`config.mk`:
```
export PLATFORM = asap7
export DESIGN_NAME = mem_wb_stage_reg
export DESIGN_NICKNAME = d
export VERILOG_FILES = /design/src/rtl/mem_wb_stage_reg.sv
export SDC_FILE = /design/constraint.sdc
export NUM_CORES = 1
export LEC_CHECK = 0
export BUFFER_PORTS_ARGS = -buffer_cell BUFx2_ASAP7_75t_R
export CORE_MARGIN = 1
export CORE_UTILIZATION = 51
export CORNER = TC
export DETAILED_ROUTE_END_ITERATION = 10
export GPL_TIMING_DRIVEN = 0
export PLACE_DENSITY_LB_ADDON = 0.1
export SLEW_MARGIN = 25
export SYNTH_ARGS = -nofsm -noshare
export SYNTH_HDL_FRONTEND = slang
export SYNTH_SLANG_ARGS = --single-unit
```
`constraint.sdc`:
```
# times in ps, capacitances in fF
create_clock -name clk -period 280 [get_ports clk]
set_input_delay 14 -clock clk [delete_from_list [all_inputs] [get_ports clk]]
set_output_delay 14 -clock clk [all_outputs]
set_load 5 [all_outputs]
```
`src/rtl/mem_wb_stage_reg.sv`:
```
// mem_wb_stage_reg: MEM->WB pipeline stage register with valid/ready handshake,
// stall, synchronous flush and gated write-back control outputs.
// Optional feature macro: MEM_WB_SKID_EN adds a second (skid) entry so that
// in_ready comes from a register instead of a combinational out_ready path.
module mem_wb_stage_reg #(
    parameter int DATA_W = 24,
    parameter int ALU_W  = 16,
    parameter int RA_W   = 4
) (
    input  logic              clk,
    input  logic              rst,
    input  logic              in_valid,
    output logic              in_ready,
    input  logic              flush,
    input  logic [DATA_W-1:0] RD,
    input  logic [ALU_W-1:0]  ALUOutM,
    input  logic [RA_W-1:0]   WA3M,
    input  logic              PCSrcM,
    input  logic              regWriteM,
    input  logic              memToRegM,
    output logic              out_valid,
    input  logic              out_ready,
    output logic [DATA_W-1:0] ReadData,
    output logic [ALU_W-1:0]  AluOutW,
    output logic [RA_W-1:0]   WA3W,
    output logic              PCSrcW,
    output logic              regWriteW,
    output logic              memToRegW
);

    typedef struct packed {
        logic [DATA_W-1:0] rd;
        logic [ALU_W-1:0]  alu;
        logic [RA_W-1:0]   wa;
        logic              pc;
        logic              rw;
        logic              m2r;
    } payload_t;

    payload_t in_pl_s;
    payload_t m_pl_q, m_pl_d;
    logic     m_valid_q, m_valid_d;
    logic     in_ready_s;
    logic     accept_s;

    // Bundle the MEM-side fields into one payload word.
    always_comb begin
        in_pl_s     = '0;
        in_pl_s.rd  = RD;
        in_pl_s.alu = ALUOutM;
        in_pl_s.wa  = WA3M;
        in_pl_s.pc  = PCSrcM;
        in_pl_s.rw  = regWriteM;
        in_pl_s.m2r = memToRegM;
    end

    assign accept_s = in_valid & in_ready_s & ~flush;
    assign in_ready = in_ready_s;

`ifdef MEM_WB_SKID_EN
    payload_t s_pl_q, s_pl_d;
    logic     s_valid_q, s_valid_d;

    // Ready depends only on the skid entry, so it is free of out_ready;
    // held low while reset is asserted so every output reads 0.
    assign in_ready_s = rst & ~s_valid_q;

    // Next state for M and S: S always refills M first to keep order.
    always_comb begin
        m_pl_d    = m_pl_q;
        m_valid_d = m_valid_q;
        s_pl_d    = s_pl_q;
        s_valid_d = s_valid_q;
        if (flush) begin
            m_valid_d = 1'b0;
            s_valid_d = 1'b0;
        end else if (!m_valid_q || out_ready) begin
            if (s_valid_q) begin
                m_pl_d    = s_pl_q;
                m_valid_d = 1'b1;
                if (accept_s) begin
                    s_pl_d    = in_pl_s;
                    s_valid_d = 1'b1;
                end else begin
                    s_valid_d = 1'b0;
                end
            end else if (accept_s) begin
                m_pl_d    = in_pl_s;
                m_valid_d = 1'b1;
            end else begin
                m_valid_d = 1'b0;
            end
        end else if (accept_s) begin
            s_pl_d    = in_pl_s;
            s_valid_d = 1'b1;
        end else begin
            s_valid_d = s_valid_q;
        end
    end

    // Skid entry storage.
    always_ff @(posedge clk or negedge rst) begin
        if (!rst) begin
            s_pl_q    <= '0;
            s_valid_q <= 1'b0;
        end else begin
            s_pl_q    <= s_pl_d;
            s_valid_q <= s_valid_d;
        end
    end
`else
    // Single entry: can take new data whenever M is empty or draining.
    assign in_ready_s = rst & (out_ready | ~m_valid_q);

    // Next state for M: flush beats accept, accept beats drain.
    always_comb begin
        m_pl_d    = m_pl_q;
        m_valid_d = m_valid_q;
        if (flush) begin
            m_valid_d = 1'b0;
        end else if (accept_s) begin
            m_pl_d    = in_pl_s;
            m_valid_d = 1'b1;
        end else if (m_valid_q && out_ready) begin
            m_valid_d = 1'b0;
        end else begin
            m_valid_d = m_valid_q;
        end
    end
`endif

    // Main entry storage; drives every WB-side output.
    always_ff @(posedge clk or negedge rst) begin
        if (!rst) begin
            m_pl_q    <= '0;
            m_valid_q <= 1'b0;
        end else begin
            m_pl_q    <= m_pl_d;
            m_valid_q <= m_valid_d;
        end
    end

    assign out_valid = m_valid_q;
    assign ReadData  = m_pl_q.rd;
    assign AluOutW   = m_pl_q.alu;
    assign WA3W      = m_pl_q.wa;
    assign memToRegW = m_pl_q.m2r;
    // A bubble must never redirect the PC or write the register file.
    assign PCSrcW    = m_pl_q.pc & m_valid_q;
    assign regWriteW = m_pl_q.rw & m_valid_q;

endmodule

```
==> results.json, run 1 <==
{
  "outcome": "finished, final reports clean",
  "wl_m3_um": 397,
  "finalCritPeriodShare_pct": 93.7,
  "grt_usage_pct": 9.17,
  "place_ws_ps": -11.6,
  "wire_per_inst_um": 1.48,
  "core-area_um2": 66.9,
  "cts_max_path_buffers": 2,
  "setup_viol": 0,
  "fin_tns_setup_ps": 0,
  "grt_max_degree": 50,
  "final_layout_size_suffix_gt1_share_pct": 54.6,
  "start_util_pct": 52.9,
  "hpwl_um": 541,
  "drt_iter0_markers": 62,
  "ctsResizeCount": 0,
  "worstSetupPathType": "input port to primary output",
  "fmax_mhz": 3810,
  "drt_pass1_iterations": 4,
  "hp-class": "input port to flop",
  "crit_path_end_kind": "primary output",
  "crit_start": "rst",
  "core.rowCount": 30,
  "synth.area.top_cells": "DFFASRHQNx1, AND4x1, BUFx2, AO21x1, INVx1",
  "critPathArrivalTime_ps": 248,
  "slew_violations": 0,
  "period_needed_ps": 262,
  "netlist_area_um2": 35.4,
  "final_util_pct": 78.4,
  "tightest_slew_ps": 220,
  "layout.nets": 540,
  "dieHeight_um": 10.3,
  "synthCells": 262,
  "synth_top_area_share_pct": 51.4,
  "die_w_um": 10.3,
  "synthFlopType": "DFFASRHQNx1",
  "required_ps": 266,
  "yosysMostFrequentCell": "BUFx2",
  "ys_async_sr_fraction_pct": 100,
  "finalWorstSetupSlack_ps": 17.7,
  "grt_setup_unrepaired": "false",
  "cts_root_buf": "BUFx2",
  "cts_max_level": 2,
  "syn2layout_area_growth_pct": 48.1,
  "grt-ovfl-total": 0,
  "vias": 3083,
  "numCtsBuffers": 5,
  "cts_tree": "built",
  "vias_per_cell": 5.62,
  "gpl.final_weighted_congestion": 0.525,
  "drc": 0,
  "ant_nets": 0,
  "clk_latency_ps": 54,
  "ys_top_cells_by_count": "BUFx2, DFFASRHQNx1, INVx1",
  "io_pins": 101,
  "synth_warnings": 1,
  "cts_sinks": 48,
  "synth_cell_type_count": 16,
  "avgSynthCellArea_um2": 0.135,
  "hold_viol_final": 0,
  "antenna_cells": 0,
  "dr_wl_m4_um": 82,
  "slew_headroom_pct": 31.2,
  "hold_start": "ALUOutM[1]",
  "power-per-cell-area_nw_per_um2": 11100,
  "startpoint_type": "input port",
  "reg2reg_from": "out_valid",
  "clk_pin_slew_worst_paths_ps": 42,
  "multi_input_area_um2": 9.94,
  "crit_fanout": 49,
  "grt_pass1_vias": 2977,
  "peakVddDrop_uv": 2980,
  "fillers": 346,
  "drv_cap": 0,
  "yosys.area.top_type": "DFFASRHQNx1",
  "wl_m2_um": 275,
  "worst_clock_skew_ps": 4.15,
  "synth_seq_area_share_pct": 51.4,
  "leakagePower_nw": 36.6,
  "dieArea_um2": 107,
  "synth-seq-cells": 48,
  "drt-total-wl_um": 812,
  "grt_pass1_wl_mm": 1.30,
  "regArea_um2": 18.2,
  "portBuffers": 100
}
==> layer usage <==
layer	vias up	share of wire (%)	GRT usage [%]
M2	1588	34	18.9
M5	0	7.0	4.44
M3	216	49	17.9
M6	0	0	0
M1	1218	-	-
M4	61	10	3.82
M7	-	0	0
==> what timing repair did <==
item,CTS,global route
hold buffers,57,15
endpoints found under the hold margin,62,15
setup endpoints to repair,0,0
setup buffers,0,0
==> worst max-delay path, cell delays in order <==
cell and delay [ps]:
BUFx2 13, BUFx2 92, OA21x2 57, BUFx3 32, BUFx2 32
==> logic make-up after synthesis <==
| kind of cell | after synthesis | share of synthesized area, % |
|---|---|---|
| buf+inv | 113 | 20.4 |
| compound gates | 48 | 12.7 |
| simple gates | 52 | 15.4 |
| other cells | 1 | 0.124 |
| flops | 48 | 51.4 |
==> path summary, 6_finish.rpt <==
path / end / slack (ps) / cells past startpoint
setup / recovery: in_ready / 18 / 5
hold / removal: AluOutW[1] / 2 / 4
setup reg to reg: AluOutW[13] / 38 / 5
hold reg to reg: ReadData[15] / 67 / 2
max in group asynchronous: AluOutW[10] / 221 / 2
min in group asynchronous: ReadData[5] / 7 / 2
==> flip-flops by register name (all words and copies together) (netlist names) <==
register and cells:
ReadData 24, AluOutW 16, out_valid 1, m_pl_q 2, WA3W 4, memToRegW 1
==> placed cells by master (no fill, tap or decap) <==
| master | count |
|---|---|
| BUFx8 | 1 |
| BUFx4f | 2 |
| NAND2x1 | 1 |
| OA21x2 | 1 |
| DFFASRHQNx1 | 48 |
| INVx1 | 48 |
| BUFx6f | 4 |
| AO21x2 | 20 |
| BUFx2 | 235 |
| INVx2 | 1 |
| NAND3x2 | 1 |
| TIEHIx1 | 48 |
| AND4x1 | 47 |
| OR3x1 | 1 |
| AO21x1 | 27 |
| BUFx3 | 2 |
| NOR2x1 | 2 |
==> power breakdown <==
group          internal [W]  leakage, nW  switching, W
clock             0.0000372        0.716     0.0000615
sequential         0.000208         8.07     0.0000116
combinational      0.000121         27.8      0.000144
total              0.000366         36.6      0.000217
==> through the flow <==
stage | area (um2) | total power (W) | cells | hold slack, ps
after floorplan | 37.5 | 0.000405 | 309 | -7.16
final | 52.4 | 0.000583 | 549 | 1.53
after global placement | 46.5 | 0.000471 | 469 | 40.3
after detailed placement | 46.5 | 0.000472 | 469 | 41.1
after CTS | 51.4 | 0.000580 | 534 | 0.00529
after global routing | 52.4 | 0.000601 | 549 | 0.00444
==> layout make-up <==
class                   instances  area share (%)
tie cells                      48            4.00
well taps                      60            3.34
repair buffers                172            23.9
flip-flops and latches         48            34.7
inverters                      49            4.11
multi-input cells             100            19.0
plain buffers                  64            9.67
clock buffers                   8            1.31
(Power assumes the default switching activity.)
==> run 2: changes to the inputs <==
--- a/config.mk
+++ b/config.mk
@@ -7,7 +7,7 @@
 export LEC_CHECK = 0
 export BUFFER_PORTS_ARGS = -buffer_cell BUFx2_ASAP7_75t_R
 export CORE_MARGIN = 1
-export CORE_UTILIZATION = 51
+export CORE_UTILIZATION = 40
 export CORNER = TC
 export DETAILED_ROUTE_END_ITERATION = 10
 export GPL_TIMING_DRIVEN = 0
==> run 2 against run 1 <==
  * Global-route usage decreased by 1.3 points
  * Sequential share of layout area down 1.5 points
  * Via count is 2.8% higher
  * Cell count rose by 6.0%
  * Sequential power about the same
  * Worst setup slack gained 0.91 ps
  * Register-to-register slack got worse by 3 ps
  * Combinational power up 2%
  * Cell area grew 4.4%
  * First-iteration DRC count shrank 4.8%
  * Sequential cell count unchanged
  * Worst hold slack better by 0.51 ps
==> results.json, run 2 (synthesis gave the netlist of run 1 again) <==
{
  "outcome": "finished, final reports clean",
  "fmax_mhz": 3830,
  "leakagePower_nw": 38.8,
  "ant_nets": 0,
  "largest_register_ffs": 24,
  "instances_no_fill": 582,
  "required_ps": 266,
  "final_layout_size_suffix_gt1_share_pct": 56.8,
  "final_common_cell": "BUFx2",
  "hold_viol_final": 0,
  "wl_m3_um": 398,
  "core-area_um2": 85.8,
  "dieArea_um2": 130,
  "regArea_um2": 18.2,
  "grt_pass1_wl_mm": 1.37,
  "crit_fanout": 10,
  "hpwl_um": 554,
  "fillers": 499,
  "wl_m2_um": 307,
  "wire_per_inst_um": 1.43,
  "syn2layout_area_growth_pct": 54.6,
  "ctsResizeCount": 0,
  "grt-ovfl-total": 0,
  "postCtsSetupRepairBufs": 0,
  "slew_headroom_pct": 38.6,
  "cts_sinks": 48,
  "grt_usage_pct": 7.85,
  "cts_tree": "built",
  "clk_pin_slew_worst_paths_ps": 42,
  "crit_path_end_kind": "primary output",
  "vias": 3168,
  "die_w_um": 11.4,
  "worst_clock_skew_ps": 5.26,
  "vias_per_cell": 5.44,
  "grt_setup_unrepaired": "false",
  "hp-class": "input port to flop",
  "drv_cap": 0,
  "core.rowCount": 34,
  "cts_max_path_buffers": 2,
  "dp.cells": 477,
  "slew_violations": 0,
  "final_util_pct": 63.9,
  "grt_max_degree": 50,
  "drt_iter0_markers": 59,
  "period_needed_ps": 261,
  "final_cell_mix": "BUFx2, DFFASRHQNx1, TIEHIx1, INVx1, AND4x1",
  "gpl.final_weighted_congestion": 0.524,
  "antenna_cells": 0,
  "tightest_slew_ps": 197,
  "multi_input_area_um2": 9.94,
  "start_util_pct": 41.3,
  "layout.nets": 565,
  "grt_pass1_vias": 3186,
  "io_pins": 101,
  "setup_viol": 0,
  "drc": 0,
  "peakVddDrop_uv": 3620,
  "clk_latency_ps": 56,
  "drt-total-wl_um": 835,
  "numCtsBuffers": 5,
  "startpoint_type": "flop",
  "dr_wl_m4_um": 72,
  "worstSetupPathType": "flop to primary output",
  "cts_max_level": 2,
  "power-per-cell-area_nw_per_um2": 11200,
  "finalCritPeriodShare_pct": 93.4,
  "drt_pass1_iterations": 2,
  "critPathArrivalTime_ps": 247,
  "portBuffers": 100,
  "cts_root_buf": "BUFx2",
  "dieHeight_um": 11.4
}
==> run 2: cell types whose count changed in the layout (fill, tap and decap cells not counted) <==
cell,delta
BUFx2,+23
BUFx10,+2
==> run 2: repair_timing <==
item	in CTS	in global routing
hold endpoints to repair	58	18
endpoints found under the setup margin	0	1
hold buffers	83	15
==> run 2: final cells by class <==
type | instances | share of cell area, %
buffer | 64 | 9.27
clock buffer | 8 | 1.73
inverter | 49 | 3.94
multi-input combinational | 100 | 18.2
sequential | 48 | 33.2
tap | 68 | 3.62
tie | 48 | 3.83
timing repair buffer | 197 | 26.2
==> run 2: final timing paths <==
| check | start | to | slack, ps | cells after the start |
|---|---|---|---|---|
| worst max-delay path | out_valid | in_ready | 19 | 3 |
| worst min-delay path | RD[13] | ReadData[13] | 2 | 4 |
| worst max register to register | out_valid | AluOutW[10] | 35 | 5 |
| worst min register to register | ReadData[12] | ReadData[12] | 67 | 2 |
| max in group asynchronous | rst | ReadData[1] | 186 | 3 |
| min in group asynchronous | rst | out_valid | 7 | 2 |
==> run 2: critical path, stage by stage, from the launching register on <==
cell	delay (ps)
DFFASRHQNx1	85
OA21x2	42
BUFx3	31
BUFx2	32
==> run 2: stage by stage <==
step	total power, W	setup TNS (ps)	setup slack (ps)	hold WS (ps)	area (um2)
after detailed placement	0.000473	-349	-15.2	41.6	46.7
final	0.000614	0	18.6	2.04	54.8
after global placement	0.000472	-288	-13.4	40.3	46.7
after CTS	0.000612	0	9.26	0.0773	53.7
after floorplan	0.000405	0	60.8	-7.16	37.5
after global routing	0.000634	0	8.18	0.0383	54.8
==> run 2: power breakdown <==
part           switching, W  internal (W)
Sequential        0.0000113      0.000208
Clock             0.0000643     0.0000601
Combinational      0.000145      0.000125
==> run 2: per-layer routing <==
layer	GRT usage [%]	vias up	part of all wire, %
M7	0	-	0
M6	0	0	0
M2	16.0	1657	37
M5	3.58	0	6.7
M4	2.95	63	8.6
M3	16.0	180	48
M1	-	1268	-
